**config.mk**
```make
export PLATFORM = asap7
export DESIGN_NAME = operand_fetch_flat
export DESIGN_NICKNAME = d
export VERILOG_FILES = /design/src/rtl/operand_fetch_if.sv /design/src/rtl/operand_fetch.sv /design/src/flat_wrapper.sv
export SDC_FILE = /design/constraint.sdc
export NUM_CORES = 1
export LEC_CHECK = 0
export ABC_AREA = 1
export BUFFER_PORTS_ARGS = -buffer_cell BUFx2_ASAP7_75t_R
export CAP_MARGIN = 10
export CORE_MARGIN = 2
export CORE_UTILIZATION = 59
export CORNER = BC
export CTS_CLUSTER_SIZE = 10
export DETAILED_ROUTE_END_ITERATION = 10
export HOLD_SLACK_MARGIN = 3.0
export PLACE_DENSITY = 0.88
export SLEW_MARGIN = 20
export SYNTH_ARGS = -nofsm -noshare
export SYNTH_HDL_FRONTEND = slang
export SYNTH_SLANG_ARGS = --single-unit
```
**constraint.sdc**
```tcl
# times in ps, capacitances in fF
create_clock -name CLK -period 330 [get_ports CLK]
set_input_delay 66 -clock CLK [delete_from_list [all_inputs] [get_ports CLK]]
set_output_delay 66 -clock CLK [all_outputs]
set_load 2 [all_outputs]
```
**src/rtl/operand_fetch_if.sv**
```systemverilog
// operand_fetch_if: fetch-side, register-bank and execute-side signals of the decode operand reader.
//   slave  : operand_fetch view (decode stage)
//   master : driving side (fetch, register bank, writeback, execute)
//   Fetch handshake : in_valid, in_ready, instr, pc_in
//   Bank read       : rs1_addr, rs2_addr, rdata1, rdata2
//   Writeback       : wb_ena, wb_reg, wb_data
//   Execute         : ex_is_load, ex_rd, out_valid, out_ready, op_a, op_b, imm, rd_out, pc_out, opcode_out
interface operand_fetch_if #(
    parameter int size = 32,
    parameter int addr_w = 5
);
    logic              in_valid;
    logic              in_ready;
    logic [size-1:0]   instr;
    logic [size-1:0]   pc_in;
    logic [addr_w-1:0] rs1_addr;
    logic [addr_w-1:0] rs2_addr;
    logic [size-1:0]   rdata1;
    logic [size-1:0]   rdata2;
    logic              wb_ena;
    logic [addr_w-1:0] wb_reg;
    logic [size-1:0]   wb_data;
    logic              ex_is_load;
    logic [addr_w-1:0] ex_rd;
    logic              out_valid;
    logic              out_ready;
    logic [size-1:0]   op_a;
    logic [size-1:0]   op_b;
    logic [size-1:0]   imm;
    logic [addr_w-1:0] rd_out;
    logic [size-1:0]   pc_out;
    logic [6:0]        opcode_out;
    modport slave (
        input  in_valid, instr, pc_in, rdata1, rdata2, wb_ena, wb_reg, wb_data,
               ex_is_load, ex_rd, out_ready,
        output in_ready, rs1_addr, rs2_addr, out_valid, op_a, op_b, imm, rd_out,
               pc_out, opcode_out
    );
    modport master (
        output in_valid, instr, pc_in, rdata1, rdata2, wb_ena, wb_reg, wb_data,
               ex_is_load, ex_rd, out_ready,
        input  in_ready, rs1_addr, rs2_addr, out_valid, op_a, op_b, imm, rd_out,
               pc_out, opcode_out
    );
endinterface

```
**src/rtl/operand_fetch.sv**
```systemverilog
// operand_fetch: RV32I decode-stage operand reader with writeback bypass, load-use bubble and ID/EX register.
//   CLK   : clock
//   aRSTn : asynchronous active-low reset
//   bus   : operand_fetch_if.slave (fetch handshake, bank read ports, writeback, execute handshake)
module operand_fetch #(
    parameter int size = 32,
    parameter int addr_w = 5
) (
    input logic            CLK,
    input logic            aRSTn,
    operand_fetch_if.slave bus
);
    localparam logic [6:0] OP_LUI    = 7'b0110111;
    localparam logic [6:0] OP_AUIPC  = 7'b0010111;
    localparam logic [6:0] OP_JAL    = 7'b1101111;
    localparam logic [6:0] OP_JALR   = 7'b1100111;
    localparam logic [6:0] OP_LOAD   = 7'b0000011;
    localparam logic [6:0] OP_IMM    = 7'b0010011;
    localparam logic [6:0] OP_STORE  = 7'b0100011;
    localparam logic [6:0] OP_BRANCH = 7'b1100011;
    localparam logic [6:0] OP_REG    = 7'b0110011;

    typedef enum logic {RUN, BUBBLE} state_t;

    state_t            state, state_nx;
    logic [31:0]       ins;
    logic [6:0]        opc;
    logic [addr_w-1:0] rs1, rs2;
    logic              uses_rs1, uses_rs2, hazard, adv, take;
    logic [size-1:0]   val1, val2, imm_nx;
    logic [31:0]       imm32;

    assign ins      = bus.instr[31:0];
    assign opc      = ins[6:0];
    assign rs1      = ins[19:15];
    assign rs2      = ins[24:20];
    assign bus.rs1_addr = rs1;
    assign bus.rs2_addr = rs2;

    assign uses_rs1 = !(opc inside {OP_LUI, OP_AUIPC, OP_JAL});
    assign uses_rs2 = opc inside {OP_REG, OP_STORE, OP_BRANCH};

    // The bank write only lands at the next edge, so same-cycle writeback data is forwarded here.
    assign val1 = (bus.wb_ena && bus.wb_reg == rs1 && rs1 != '0) ? bus.wb_data :
                  (rs1 == '0) ? '0 : bus.rdata1;
    assign val2 = (bus.wb_ena && bus.wb_reg == rs2 && rs2 != '0) ? bus.wb_data :
                  (rs2 == '0) ? '0 : bus.rdata2;

    always_comb begin
        imm32 = '0;
        case (opc)
            OP_LOAD, OP_IMM, OP_JALR: imm32 = {{20{ins[31]}}, ins[31:20]};
            OP_STORE:                 imm32 = {{20{ins[31]}}, ins[31:25], ins[11:7]};
            OP_BRANCH:                imm32 = {{20{ins[31]}}, ins[7], ins[30:25], ins[11:8], 1'b0};
            OP_LUI, OP_AUIPC:         imm32 = {ins[31:12], 12'b0};
            OP_JAL:                   imm32 = {{12{ins[31]}}, ins[19:12], ins[20], ins[30:21], 1'b0};
            default:                  imm32 = '0;
        endcase
    end

    assign imm_nx = size'($signed(imm32));

    assign adv    = !bus.out_valid || bus.out_ready;
    assign hazard = bus.in_valid && bus.ex_is_load && bus.ex_rd != '0 &&
                    ((uses_rs1 && bus.ex_rd == rs1) || (uses_rs2 && bus.ex_rd == rs2));
    // In BUBBLE the load has moved past execute; its result now arrives through the bypass.
    assign bus.in_ready = adv && !(state == RUN && hazard);
    assign take         = bus.in_valid && bus.in_ready;

    always_comb begin
        state_nx = state;
        if (state == BUBBLE)
            state_nx = RUN;
        else if (hazard && adv)
            state_nx = BUBBLE;
    end

    always_ff @(posedge CLK or negedge aRSTn) begin
        if (!aRSTn)
            state <= RUN;
        else
            state <= state_nx;
    end

    always_ff @(posedge CLK or negedge aRSTn) begin
        if (!aRSTn) begin
            bus.out_valid  <= 1'b0;
            bus.op_a       <= '0;
            bus.op_b       <= '0;
            bus.imm        <= '0;
            bus.rd_out     <= '0;
            bus.pc_out     <= '0;
            bus.opcode_out <= '0;
        end else if (take) begin
            bus.out_valid  <= 1'b1;
            bus.op_a       <= val1;
            bus.op_b       <= val2;
            bus.imm        <= imm_nx;
            bus.rd_out     <= ins[11:7];
            bus.pc_out     <= bus.pc_in;
            bus.opcode_out <= opc;
        end else if (adv) begin
            bus.out_valid  <= 1'b0;
        end
    end
endmodule
```
**src/flat_wrapper.sv**
```systemverilog
// flat-port wrapper written by rule: the top's interface ports become plain ports
module operand_fetch_flat 
#(
    parameter int size = 32,
    parameter int addr_w = 5
)
  (CLK, aRSTn, bus_in_valid, bus_instr, bus_pc_in, bus_rdata1, bus_rdata2, bus_wb_ena, bus_wb_reg, bus_wb_data, bus_ex_is_load, bus_ex_rd, bus_out_ready, bus_in_ready, bus_rs1_addr, bus_rs2_addr, bus_out_valid, bus_op_a, bus_op_b, bus_imm, bus_rd_out, bus_pc_out, bus_opcode_out);
  operand_fetch_if #(.size(size), .addr_w(addr_w)) bus_i ();
  input logic CLK;
  input logic aRSTn;
  input wire logic [$bits(bus_i.in_valid)-1:0] bus_in_valid;
  input wire logic [$bits(bus_i.instr)-1:0] bus_instr;
  input wire logic [$bits(bus_i.pc_in)-1:0] bus_pc_in;
  input wire logic [$bits(bus_i.rdata1)-1:0] bus_rdata1;
  input wire logic [$bits(bus_i.rdata2)-1:0] bus_rdata2;
  input wire logic [$bits(bus_i.wb_ena)-1:0] bus_wb_ena;
  input wire logic [$bits(bus_i.wb_reg)-1:0] bus_wb_reg;
  input wire logic [$bits(bus_i.wb_data)-1:0] bus_wb_data;
  input wire logic [$bits(bus_i.ex_is_load)-1:0] bus_ex_is_load;
  input wire logic [$bits(bus_i.ex_rd)-1:0] bus_ex_rd;
  input wire logic [$bits(bus_i.out_ready)-1:0] bus_out_ready;
  output wire logic [$bits(bus_i.in_ready)-1:0] bus_in_ready;
  output wire logic [$bits(bus_i.rs1_addr)-1:0] bus_rs1_addr;
  output wire logic [$bits(bus_i.rs2_addr)-1:0] bus_rs2_addr;
  output wire logic [$bits(bus_i.out_valid)-1:0] bus_out_valid;
  output wire logic [$bits(bus_i.op_a)-1:0] bus_op_a;
  output wire logic [$bits(bus_i.op_b)-1:0] bus_op_b;
  output wire logic [$bits(bus_i.imm)-1:0] bus_imm;
  output wire logic [$bits(bus_i.rd_out)-1:0] bus_rd_out;
  output wire logic [$bits(bus_i.pc_out)-1:0] bus_pc_out;
  output wire logic [$bits(bus_i.opcode_out)-1:0] bus_opcode_out;
  assign bus_i.in_valid = bus_in_valid;
  assign bus_i.instr = bus_instr;
  assign bus_i.pc_in = bus_pc_in;
  assign bus_i.rdata1 = bus_rdata1;
  assign bus_i.rdata2 = bus_rdata2;
  assign bus_i.wb_ena = bus_wb_ena;
  assign bus_i.wb_reg = bus_wb_reg;
  assign bus_i.wb_data = bus_wb_data;
  assign bus_i.ex_is_load = bus_ex_is_load;
  assign bus_i.ex_rd = bus_ex_rd;
  assign bus_i.out_ready = bus_out_ready;
  assign bus_in_ready = bus_i.in_ready;
  assign bus_rs1_addr = bus_i.rs1_addr;
  assign bus_rs2_addr = bus_i.rs2_addr;
  assign bus_out_valid = bus_i.out_valid;
  assign bus_op_a = bus_i.op_a;
  assign bus_op_b = bus_i.op_b;
  assign bus_imm = bus_i.imm;
  assign bus_rd_out = bus_i.rd_out;
  assign bus_pc_out = bus_i.pc_out;
  assign bus_opcode_out = bus_i.opcode_out;
  operand_fetch #(.size(size), .addr_w(addr_w)) u_core (.CLK(CLK), .aRSTn(aRSTn), .bus(bus_i));
endmodule
```
# Word level (Yosys, flattened, before mapping)
# Cells that the tools add are included.
# word_totals
regBits,142
inputBits,176
out_inout_bits,152
word_cells,59
# classes
n_eq_ne,13
mux,9
bitwise_logic,1
reduce_logical,28
# ops
cell,n
one-hot mux 32 bit (5 select lines),1
two-way mux 32 bit,4
equality test 7 x 6 -> 1 bit (second input constant),3
equality test 7 bit (second input constant),3
equality test 5 bit,4
nonzero test 5 bit,3
equality test 7 x 5 -> 1 bit (second input constant),2
logical AND 1 bit,13
zero test 5 bit,2
equality test 7 x 2 -> 1 bit (second input constant),1
nonzero test 3 bit,2
two-way mux 1 bit,4
zero test 1 bit,3
OR reduction 3 bit,1
logical OR 1 bit,2
nonzero test 2 bit,1
OR reduction 2 bit,1
NOT 1 bit,1

# Depth between registers and ports, before layout
# Gate-level depths: netlist of run 1.
# logic_depth
ltp_word,11
ltp_mapped,12
depth_no_buf,9

# Worst setup path before layout of run 1
# Ideal clock, no wire load.
# synth_path
kind,input-to-output
start,input bus_instr[4]
end,output bus_in_ready
arrival_ps,207.1
required_ps,264.0
setup_slack_ps,56.9
stages,9
cell_sequence,BUFx3 -> INVx2 -> AND3x2 -> NAND2x1 -> NAND2x1 -> OAI21x1 -> AOI21x1 -> BUFx3 -> BUFx2
# synth_via
elab_chain_cells,9
# synth_rtl
element,line_no,source
"start, declared",flat_wrapper.sv:12,input wire logic [$bits(bus_i.instr)-1:0] bus_instr;
"equality test 7 x 6 -> 1 bit, or another cell as far along",operand_fetch.sv:40,"assign uses_rs1 = !(opc inside {OP_LUI, OP_AUIPC, OP_JAL});"
nonzero test 3 bit,operand_fetch.sv:40,
zero test 1 bit,operand_fetch.sv:40,
logical AND 1 bit,operand_fetch.sv:65,((uses_rs1 && bus.ex_rd == rs1) || (uses_rs2 && bus.ex_rd == rs2));
logical OR 1 bit (*),operand_fetch.sv:65,
logical AND 1 bit (*),operand_fetch.sv:64,assign hazard = bus.in_valid && bus.ex_is_load && bus.ex_rd != '0 &&
logical AND 1 bit (*),operand_fetch.sv:67,assign bus.in_ready = adv && !(state == RUN && hazard);
zero test 1 bit (*),operand_fetch.sv:67,
logical AND 1 bit (*),operand_fetch.sv:67,
"end, declared",flat_wrapper.sv:22,output wire logic [$bits(bus_i.in_ready)-1:0] bus_in_ready;
# Mark *: on every way between the ends. The rest lies on a longest branch, timed or not.

# Worst setup path after layout of run 1
# layout_path
start,input bus_instr[1]
end,output bus_in_ready
# The elaborated chain is that of the path after synthesis.

==> reports/results.txt, run 1 <==
Seq cells post-synth: 142
Main synth FF type: DFFASRHQNx1
CP bufs+invs: 3
Family with the most delay on the worst path: simple AND/OR/NAND/NOR gates
Run status: complete, no violations
Clock transition at path regs: 16 ps
FF-to-FF path depth: 7
Placer Congestion: 0.577
Die area: 420 um^2
Worst setup margin: 56.6 ps
Max layer used: M5
Register area share after synthesis: 0.335
Core Rows: 60
Reg-to-Reg End: u_core.bus.op_b[15]
Worst endpoint required time: 264 ps
RSZ-0062 raised after global routing: false
Tmin final: 273 ps
Synth Cell Area: 161 um^2
Max-slew violations: 0
CTS Buf Count: 17
Cells after Synth: 1209
Die X: 20.5 um
DR vias: 12500
WL M2: 1250 um
DR vias/cell: 7.06
HPWL after detailed placement: 3310 um
Setup TNS: 0 ps
Final Skew: 5.89 ps
Max_cap viols: 0
Largest net degree at the start of global routing: 65
Post-synth ARST share: 1.00
Max Clk Rate: 3660 MHz
CTS HTree Levels: 4
Type of origin of the critical path: input port
WL per Instance: 2.38 um
Crit-path slowest cell: BUFx2
Total gr overflow: 0
Synth warnings: 1
PortBufs: 327
Max Root-Sink Buffers: 2
Global-route wire length before repair: 6350 um
Pwr dens: 10200 nW/um^2
Setup violators final: 0
Worst hold path class: input port to async pin
Share of cells above drive strength 1: 0.289
Post-Syn Area per Cell: 0.133 um^2
Worst vdd ir: 5.98 mV
Crit path arrival time: 207 ps
Max-slew headroom: 0.251
Final Hold Fails: 0
Final #Nets: 1808
N_diodes: 0
CTS sink count: 142
M4 WL: 625 um
Synth cell types: 27
CTS tree: built
Initial Util: 0.604
Worst slew pin tran: 240 ps
Place WS: 48.6 ps
TritonRoute pass-1 iters: 4
Area Growth Syn to Fin: 23.3%
CORE AREA: 266 um^2
Vias in the first global route: 11400
# IOs: 328
M3 wire length: 2010 um
GRT Util Overall: 0.119
Critical path peak fanout: 4
Setup CP Type: input port to output port
Post-layout util: 0.745
Clk Latency, worst-skew pair: 65 ps
ANT nets after route: 0
Die height: 20.5 um
Fillers: 1295
Residual DRC: 0
Routed WL: 4190 um
Placed insts: 1733
Worst reg-to-reg setup slack: 78 ps
Root buffer cell: BUFx4
Reg-to-reg critical path startpoint: u_core.state
Critical Path End Type: output port
Resize count post-CTS: 0
Initial detailed-routing violation count: 168
Non-Filler Instances: 1765
Leak: 0.102 uW
CP Cell Sequence: BUFx2 -> NAND2x2 -> INVx1 -> NAND2x1 -> NOR3x1 -> NAND2x1 -> OAI21x1 -> AOI21x1 -> BUFx2
CP max stage delay: 23 ps
Postcts setup bufs: 0
Period utilization: 0.829
Post-CTS Hold Buffers: 0
[per-layer routing]
| layer | vias to the layer above | GRT usage |
|---|---|---|
| M1 | 4513 | - |
| M2 | 6682 | 0.248 |
| M3 | 1032 | 0.238 |
| M4 | 230 | 0.0518 |
| M5 | 0 | 0.0486 |
| M6 | 0 | 0 |
| M7 | - | 0 |
[metrics by stage]
| stage | total power [uW] | cell area (um^2) | hold slack (ps) |
|---|---|---|---|
| finish | 2010 | 198 | 9.22 |
| CTS | 2020 | 198 | 15.9 |
| global route | 2070 | 198 | 9.76 |
| floorplan | 1140 | 167 | 49.1 |
| global placement | 1350 | 191 | 45.0 |
| detailed placement | 1360 | 191 | 45.3 |
[worst max path at each step]
stage | start | endpoint | cells past startpoint | slack [ps]
2_1_floorplan | bus_instr[4] | bus_in_ready | 9 | 57
3_3_place_gp | bus_instr[1] | u_core.bus.op_b[19] | 12 | 52
3_5_place_dp | bus_instr[1] | u_core.bus.pc_out[6] | 12 | 49
4_1_cts | bus_instr[1] | bus_in_ready | 9 | 58
5_1_grt | bus_instr[1] | bus_in_ready | 9 | 53
6_report | bus_instr[1] | bus_in_ready | 9 | 57
[kinds of logic after synthesis]
group | after synthesis | synth area share
AND/OR/NAND/NOR | 449 | 0.326
buffers and inverters | 312 | 0.108
AO/OA/AOI/OAI | 282 | 0.207
flip-flops | 142 | 0.335
XOR/XNOR | 23 | 0.0230
other | 1 | 0.000272
[flip-flops by register name, summed over array words and instances (netlist names)]
register,cells
u_core.bus.imm,32
u_core.bus.op_a,32
u_core.bus.op_b,32
u_core.bus.pc_out,32
u_core.bus.opcode_out,7
u_core.bus.rd_out,5
u_core.bus.out_valid,1
u_core.state,1
[where the power goes]
group          internal [uW]  leakage, uW  switching [uW]
clock network            327      0.00460             337
registers                590       0.0158            24.6
logic                    271       0.0819             463
[cells in the mapped netlist (8+ instances only)]
master,count,area [um^2]
OAI21x1,257,30.0
INVx1,204,8.92
DFFASRHQNx1,142,53.8
XNOR2x2,12,1.92
BUFx4f,8,0.933
NAND3x1,177,28.4
BUFx3,15,1.31
XOR2x2,11,1.76
BUFx2,82,5.98
NOR2x1,18,1.57
NAND2x1,208,18.2
AOI21x1,10,1.17
OA22x2,11,1.60
AND2x2,33,2.89
[worst reg2reg max path, stage by stage, from the launching register on]
cell,delay [ps]
DFFASRHQNx1,41
AND3x1,21
NAND2x1,10
INVx1,11
AOI21x1,19
BUFx24,30
NAND3x1,105
NAND2x1,9
[layout make-up]
| cell class | count | area (um^2) | share of cell area |
|---|---|---|---|
| Tie cell | 142 | 6.21 | 0.0314 |
| Inverter | 206 | 9.07 | 0.0458 |
| Sequential cell | 142 | 53.8 | 0.272 |
| Clock inverter | 15 | 3.50 | 0.0177 |
| Tap cell | 120 | 3.50 | 0.0177 |
| Multi-Input combinational cell | 754 | 89.3 | 0.451 |
| Clock buffer | 17 | 3.37 | 0.0170 |
| Timing Repair Buffer | 369 | 29.2 | 0.147 |
[cells in the final DEF, fill, tap and decap left out, types with 2 or more instances in the layout]
cell / synthesis / routed
NOR2x1: 18 / 18
CKINVDCx6p67: 0 / 3
XNOR2x2: 12 / 12
BUFx3: 15 / 25
BUFx6f: 1 / 16
OA22x2: 11 / 11
NAND2x1: 208 / 208
XOR2x2: 11 / 11
NAND3x1: 177 / 177
OAI21x1: 257 / 257
BUFx2: 82 / 325
AND2x2: 33 / 33
BUFx10: 0 / 16
CKINVDCx8: 0 / 2
INVx3: 0 / 3
INVx5: 0 / 2
NOR3x1: 2 / 2
AND3x1: 6 / 6
BUFx24: 0 / 2
INVx2: 2 / 2
TIEHIx1: 1 / 142
OR2x2: 2 / 2
AOI21x1: 10 / 10
INVx1: 204 / 203
CKINVDCx5p33: 0 / 4
DFFASRHQNx1: 142 / 142
INVx4: 0 / 2
Note: power is estimated with default switching activity, not from simulation.
==> inputs of run 2 (changes only) <==
--- a/config.mk
+++ b/config.mk
@@ -9,12 +9,12 @@
 export BUFFER_PORTS_ARGS = -buffer_cell BUFx2_ASAP7_75t_R
 export CAP_MARGIN = 10
 export CORE_MARGIN = 2
-export CORE_UTILIZATION = 59
+export CORE_UTILIZATION = 50
 export CORNER = BC
 export CTS_CLUSTER_SIZE = 10
 export DETAILED_ROUTE_END_ITERATION = 10
 export HOLD_SLACK_MARGIN = 3.0
-export PLACE_DENSITY = 0.88
+export PLACE_DENSITY = 0.8
 export SLEW_MARGIN = 20
 export SYNTH_ARGS = -nofsm -noshare
 export SYNTH_HDL_FRONTEND = slang
==> constraint.sdc (replaced) <==
# times in ps, capacitances in fF
create_clock -name CLK -period 250 [get_ports CLK]
set_input_delay 50 -clock CLK [delete_from_list [all_inputs] [get_ports CLK]]
set_output_delay 50 -clock CLK [all_outputs]
set_load 2 [all_outputs]
==> run 2 against run 1 <==
First-iteration DRC count rose by 18%. Hold slack worse by 2.6 ps. Final cell count increased by 5.1%. Critical path type is now register to output port.
==> reports/results.txt, run 2 (synthesis gave the netlist of run 1 again) <==
PortBufs: 327 (unchanged)
M2 GRT Util: 0.236 (was 0.248)
WL per Instance: 2.43 um (was 2.38 um)
Residual DRC: 0 (unchanged)
CP Cell Sequence: AND3x1 -> NAND2x1 -> INVx1 -> AOI21x1 -> BUFx6f -> BUFx2 (was BUFx2 -> NAND2x2 -> INVx1 -> NAND2x1 -> NOR3x1 -> NAND2x1 -> OAI21x1 -> AOI21x1 -> BUFx2)
Type of origin of the critical path: register (was input port)
CP max stage delay: 41 ps (was 23 ps)
Leak: 0.109 uW (was 0.102 uW)
Max-slew headroom: 0.636 (was 0.251)
Root buffer cell: BUFx4 (unchanged)
CTS HTree Levels: 4 (unchanged)
Worst hold path class: input port to register (was input port to async pin)
Area taken by multi-input logic gates: 89.3 um^2 (unchanged)
N_diodes: 0 (unchanged)
Worst reg-to-reg setup slack: 54 ps (was 78 ps)
Critical path peak fanout: 5 (was 4)
ANT nets after route: 0 (unchanged)
Global-route wire length before repair: 6830 um (was 6350 um)
CTS tree: built (unchanged)
Clock transition at path regs: 14 ps (was 16 ps)
Commonest non-fill, non-tap cells in the layout: BUFx2 (366), OAI21x1 (257), NAND2x1 (208) (was BUFx2 (325), OAI21x1 (257), NAND2x1 (208))
Final Hold Fails: 0 (unchanged)
Largest net degree at the start of global routing: 51 (was 65)
Die height: 21.9 um (was 20.5 um)
Crit-path slowest cell: DFFASRHQNx1 (was BUFx2)
Worst vdd ir: 5.12 mV (was 5.98 mV)
Vias in the first global route: 11900 (was 11400)
RSZ-0062 raised after global routing: false (unchanged)
Crit path arrival time: 191 ps (was 207 ps)
GRT M3 Usage: 0.224 (was 0.238)
CTS sink count: 142 (unchanged)
# IOs: 328 (unchanged)
CORE AREA: 313 um^2 (was 266 um^2)
TritonRoute pass-1 iters: 4 (unchanged)
Run status: complete, no violations (unchanged)
Fin Hold WS: 6.59 ps (was 9.22 ps)
Routed WL: 4510 um (was 4190 um)
Core Rows: 65 (was 60)
Max-slew violations: 0 (unchanged)
Setup TNS: 0 ps (unchanged)
Die X: 21.9 um (was 20.5 um)
CTS Buf Count: 17 (unchanged)
Pwr dens: 13200 nW/um^2 (was 10200 nW/um^2)
Max Clk Rate: 4160 MHz
Worst endpoint required time: 200 ps (was 264 ps)
Max Root-Sink Buffers: 2 (unchanged)
Share of cells above drive strength 1: 0.322 (was 0.289)
Max_cap viols: 0 (unchanged)
Worst slew pin tran: 116 ps (was 240 ps)
Die area: 481 um^2 (was 420 um^2)
GRT Util Overall: 0.113 (was 0.119)
Final #Nets: 1888 (was 1808)
Family with the most delay on the worst path: buffers and inverters (was simple AND/OR/NAND/NOR gates)
Initial detailed-routing violation count: 198 (was 168)
M4 global-route usage: 0.0564 (was 0.0518)
Busiest grt layer: M2 (unchanged)
Most common cell after layout, fill and taps aside: BUFx2 (unchanged)
CP bufs+invs: 3 (unchanged)
Setup violators final: 0 (unchanged)
Clk Latency, worst-skew pair: 64 ps (was 65 ps)
Setup CP Type: register to output port (was input port to output port)
Resize count post-CTS: 0 (unchanged)
Period utilization: 0.962
Area Growth Syn to Fin: 28.1% (was 23.3%)
DR vias: 12700 (was 12500)
Placer Congestion: 0.583 (was 0.577)
Fillers: 1557 (was 1295)
DR vias/cell: 6.85 (was 7.06)
Total gr overflow: 0 (unchanged)
Register Area: 53.8 um^2 (unchanged)
Initial Util: 0.514 (was 0.604)
HPWL after detailed placement: 3580 um (was 3310 um)
Critical Path End Type: output port (unchanged)
Final Skew: 4.48 ps (was 5.89 ps)
Tmin final: 241 ps
-- run 2: layer usage --
layer / routed length, um / vias to the layer above
M4: 681 / 189
M6: 0 / 0
M3: 2140 / 1011
M5: 222 / 2
M2: 1460 / 6825
M1: - / 4673
M7: 0 / -
-- run 2: worst min-delay path: cells and delay by family --
family	cells	cell delay, ps
buffers and inverters	1	14
AND/OR/NAND/NOR	2	17
-- run 2: path summary, 6_finish.rpt --
| kind | from | end | cells past startpoint |
|---|---|---|---|
| worst max-delay path | u_core.state | bus_in_ready | 6 |
| worst min-delay path | bus_instr[3] | u_core.bus.opcode_out[3] | 3 |
| worst max register to register | u_core.state | u_core.bus.op_b[9] | 9 |
| worst min register to register | u_core.bus.op_a[8] | u_core.bus.op_a[8] | 3 |
| max in group asynchronous | aRSTn | u_core.bus.imm[5] | 3 |
| min in group asynchronous | aRSTn | u_core.bus.op_a[18] | 3 |
-- run 2: repair_timing --
item,CTS,global route
setup buffers,0,4
setup endpoints to repair,0,1
hold buffers,41,0
hold endpoints to repair,52,0
-- run 2: final cells by class --
cell class	instances	share of cell area
Inverter	206	0.0441
Tap cell	130	0.0184
Multi-Input combinational cell	754	0.434
Timing Repair Buffer	449	0.178
Tie cell	142	0.0302
Clock inverter	14	0.0159
Clock buffer	18	0.0175
Sequential cell	142	0.262
-- run 2: per-stage QoR --
stage | util | cells | cell area (um^2) | setup WS [ps] | power, uW
finish | 0.658 | 1855 | 206 | 9.45 | 2720
global route | 0.658 | 1855 | 206 | 2.65 | 2810
CTS | 0.657 | 1851 | 205 | 1.05 | 2730
detailed placement | 0.625 | 1778 | 195 | -0.574 | 1830
global placement | 0.625 | 1778 | 195 | 3.56 | 1820
floorplan | - | 1350 | 167 | 8.94 | 1500
-- run 2: where the power goes --
part           switching, uW  leakage, uW  internal [uW]
Sequential              33.0       0.0158            780
Combinational            628       0.0886            388
Clock                    440      0.00477            456
Total                   1100        0.109           1620
==> inputs of run 3 (changes only) <==
--- a/config.mk
+++ b/config.mk
@@ -15,6 +15,7 @@
 export DETAILED_ROUTE_END_ITERATION = 10
 export HOLD_SLACK_MARGIN = 3.0
 export PLACE_DENSITY = 0.8
+export SETUP_SLACK_MARGIN = 50.0
 export SLEW_MARGIN = 20
 export SYNTH_ARGS = -nofsm -noshare
 export SYNTH_HDL_FRONTEND = slang
==> run 3 against run 2 <==
First-iteration DRC count grew 16%. Maximum frequency grew 2.8%. Clock power shrank 4.5%. Global-route usage is essentially flat. Flip-flop and latch count is the same. Final cell count grew 0.65%. Clock-buffer cell count grew 1. Via count grew 2.0%. Die area is the same. Power grew 0.15%. Critical endpoint unchanged.
==> reports/results.txt, run 3 (synthesis gave the netlist of run 1 again) <==
Worst slew pin tran: 203 ps (was 116 ps)
Global-route wire length before repair: 6860 um (was 6830 um)
Hold EP: u_core.bus.opcode_out[6] (was u_core.bus.opcode_out[3])
Placed insts: 1774 (was 1778)
WL per Instance: 2.51 um (was 2.43 um)
Setup CP Type: input port to output port (was register to output port)
Core Rows: 65 (unchanged)
RSZ-0062 raised after global routing: true (was false)
Fillers: 1448 (was 1557)
Hold path depth: 3 (unchanged)
HPWL after detailed placement: 3520 um (was 3580 um)
CTS tree: built (unchanged)
# IOs: 328 (unchanged)
Commonest non-fill, non-tap cells in the layout: BUFx2 (365), OAI21x1 (257), NAND2x1 (208) (was BUFx2 (366), OAI21x1 (257), NAND2x1 (208))
Pwr dens: 13100 nW/um^2 (was 13200 nW/um^2)
Area taken by multi-input logic gates: 90.0 um^2 (was 89.3 um^2)
Register Area: 53.8 um^2 (unchanged)
Worst vdd ir: 5.90 mV (was 5.12 mV)
Period utilization: 0.936 (was 0.962)
DR vias: 13000 (was 12700)
Vias in the first global route: 11900 (about the same)
Run status: complete, no violations (unchanged)
Clock transition at path regs: 16 ps (was 14 ps)
Non-Filler Instances: 1867 (was 1855)
Family with the most delay on the worst path: buffers and inverters (unchanged)
Final Skew: 5.19 ps (was 4.48 ps)
Worst reg-to-reg setup slack: 46 ps (was 54 ps)
Worst hold path class: input port to register (unchanged)
FF-to-FF path depth: 11 (was 9)
Critical Path End Type: output port (unchanged)
Place WS: -5.38 ps (was -0.574 ps)
Max Clk Rate: 4280 MHz (was 4160 MHz)
Total Power: 2730 uW (was 2720 uW)
Residual DRC: 0 (unchanged)
Reg-to-Reg End: u_core.bus.op_b[5] (was u_core.bus.op_b[9])
Final #Nets: 1900 (was 1888)
CTS HTree Levels: 4 (unchanged)
Die X: 21.9 um (unchanged)
Max Root-Sink Buffers: 2 (unchanged)
Area Growth Syn to Fin: 29.8% (was 28.1%)
Max-slew headroom: 0.366 (was 0.636)
CP max stage delay: 27 ps (was 41 ps)
ANT nets after route: 0 (unchanged)
CTS sink count: 142 (unchanged)
Worst setup margin: 16.1 ps (was 9.45 ps)
CP bufs+invs: 3 (unchanged)
Initial detailed-routing violation count: 230 (was 198)
Routed WL: 4680 um (was 4510 um)
Clk Latency, worst-skew pair: 64 ps (about the same)
Type of origin of the critical path: input port (was register)
Initial Util: 0.514 (unchanged)
Max-slew violations: 0 (unchanged)
Fin Hold WS: 7.02 ps (was 6.59 ps)
Worst endpoint required time: 200 ps (about the same)
Crit path arrival time: 184 ps (was 191 ps)
CORE AREA: 313 um^2 (unchanged)
Share of cells above drive strength 1: 0.330 (was 0.322)
CTS Buf Count: 17 (unchanged)
N_diodes: 0 (unchanged)
Tmin final: 234 ps (was 241 ps)
CP Cell Sequence: BUFx2 -> XNOR2x2 -> NAND2x1 -> NOR2x1 -> NAND2x1 -> OAI21x1 -> AOI21x1 -> BUFx6f -> BUFx6f (was AND3x1 -> NAND2x1 -> INVx1 -> AOI21x1 -> BUFx6f -> BUFx2)
Hold Startpoint: bus_instr[6] (was bus_instr[3])
GRT Util Overall: 0.113 (about the same)
PortBufs: 327 (unchanged)
Placer Congestion: 0.600 (was 0.583)
Root buffer cell: BUFx4 (unchanged)
Critical path depth: 9 (was 6)
Most common cell after layout, fill and taps aside: BUFx2 (unchanged)
Max_cap viols: 0 (unchanged)
Critical path peak fanout: 4 (was 5)
Largest net degree at the start of global routing: 142 (was 51)
Leak: 0.115 uW (was 0.109 uW)
Reg-to-reg critical path startpoint: u_core.state (unchanged)
DR vias/cell: 6.94 (was 6.85)
Total gr overflow: 0 (unchanged)
TritonRoute pass-1 iters: 4 (unchanged)
Crit-path slowest cell: XNOR2x2 (was DFFASRHQNx1)
Die area: 481 um^2 (unchanged)
Final Hold Fails: 0 (unchanged)
Setup violators final: 0 (unchanged)
Die height: 21.9 um (unchanged)
-- run 3: cell types whose count changed in the layout (fill, tap and decap cells not counted), moves of 3 or more --
cell and delta:
BUFx6f +5, BUFx12f +4, BUFx8 +4, CKINVDCx6p67 -4
NAND3x1 -4, NAND3x2 +4, BUFx16f +3, BUFx3 -3
INVx3 +3, INVx5 +3
-- run 3: through the flow --
step | area (um^2) | setup TNS [ps] | utilization
6_report | 209 | 0 | 0.667
5_1_grt | 209 | 0 | 0.667
4_1_cts | 204 | 0 | 0.653
3_5_place_dp | 196 | -109 | 0.626
3_3_place_gp | 196 | -37.6 | 0.626
2_1_floorplan | 169 | 0 | -
-- run 3: final cells by class --
| type | instances | share of cell area |
|---|---|---|
| Clock inverter | 13 | 0.00790 |
| Multi-Input combinational cell | 754 | 0.431 |
| Clock buffer | 19 | 0.0178 |
| Inverter | 206 | 0.0438 |
| Timing Repair Buffer | 461 | 0.193 |
| Sequential cell | 142 | 0.258 |
| Tap cell | 130 | 0.0182 |
| Tie cell | 142 | 0.0298 |
-- run 3: power by group --
part           switching [uW]  leakage, uW  internal (uW)
clock network             406      0.00447            449
registers                33.4       0.0158            780
logic                     642       0.0942            418
-- run 3: metal layers --
| metal | GRT usage | wire [um] |
|---|---|---|
| M7 | 0 | 0 |
| M6 | 0 | 0 |
| M5 | 0.0347 | 223 |
| M4 | 0.0627 | 721 |
| M3 | 0.219 | 2230 |
| M2 | 0.237 | 1500 |
-- run 3: worst max path at each step --
stage            startpoint                   to
2_1_floorplan  bus_instr[4]   u_core.bus.imm[14]
3_3_place_gp   bus_instr[1]  u_core.bus.op_b[27]
3_5_place_dp   bus_instr[1]  u_core.bus.op_b[27]
4_1_cts        u_core.state         bus_in_ready
5_1_grt        u_core.state         bus_in_ready
6_report       bus_ex_rd[1]         bus_in_ready
-- run 3: worst register-to-register path, stage by stage, from the launching register on --
cell         delay (ps)
DFFASRHQNx1          39
AND3x1               15
NAND2x1              12
INVx1                10
AOI21x1              13
BUFx6f               16
BUFx3                16
BUFx12f              16
BUFx6f               18
BUFx12f              14
NAND3x1               9
NAND2x1              10
-- run 3: what timing repair did --
item                                    CTS  global route
endpoints found under the setup margin    1            77
endpoints found under the hold margin    62             2
cloned                                    0             7
resized for setup                         4            18
pin swaps                                 5            10
hold buffers                             39             2
setup buffers                             3             8
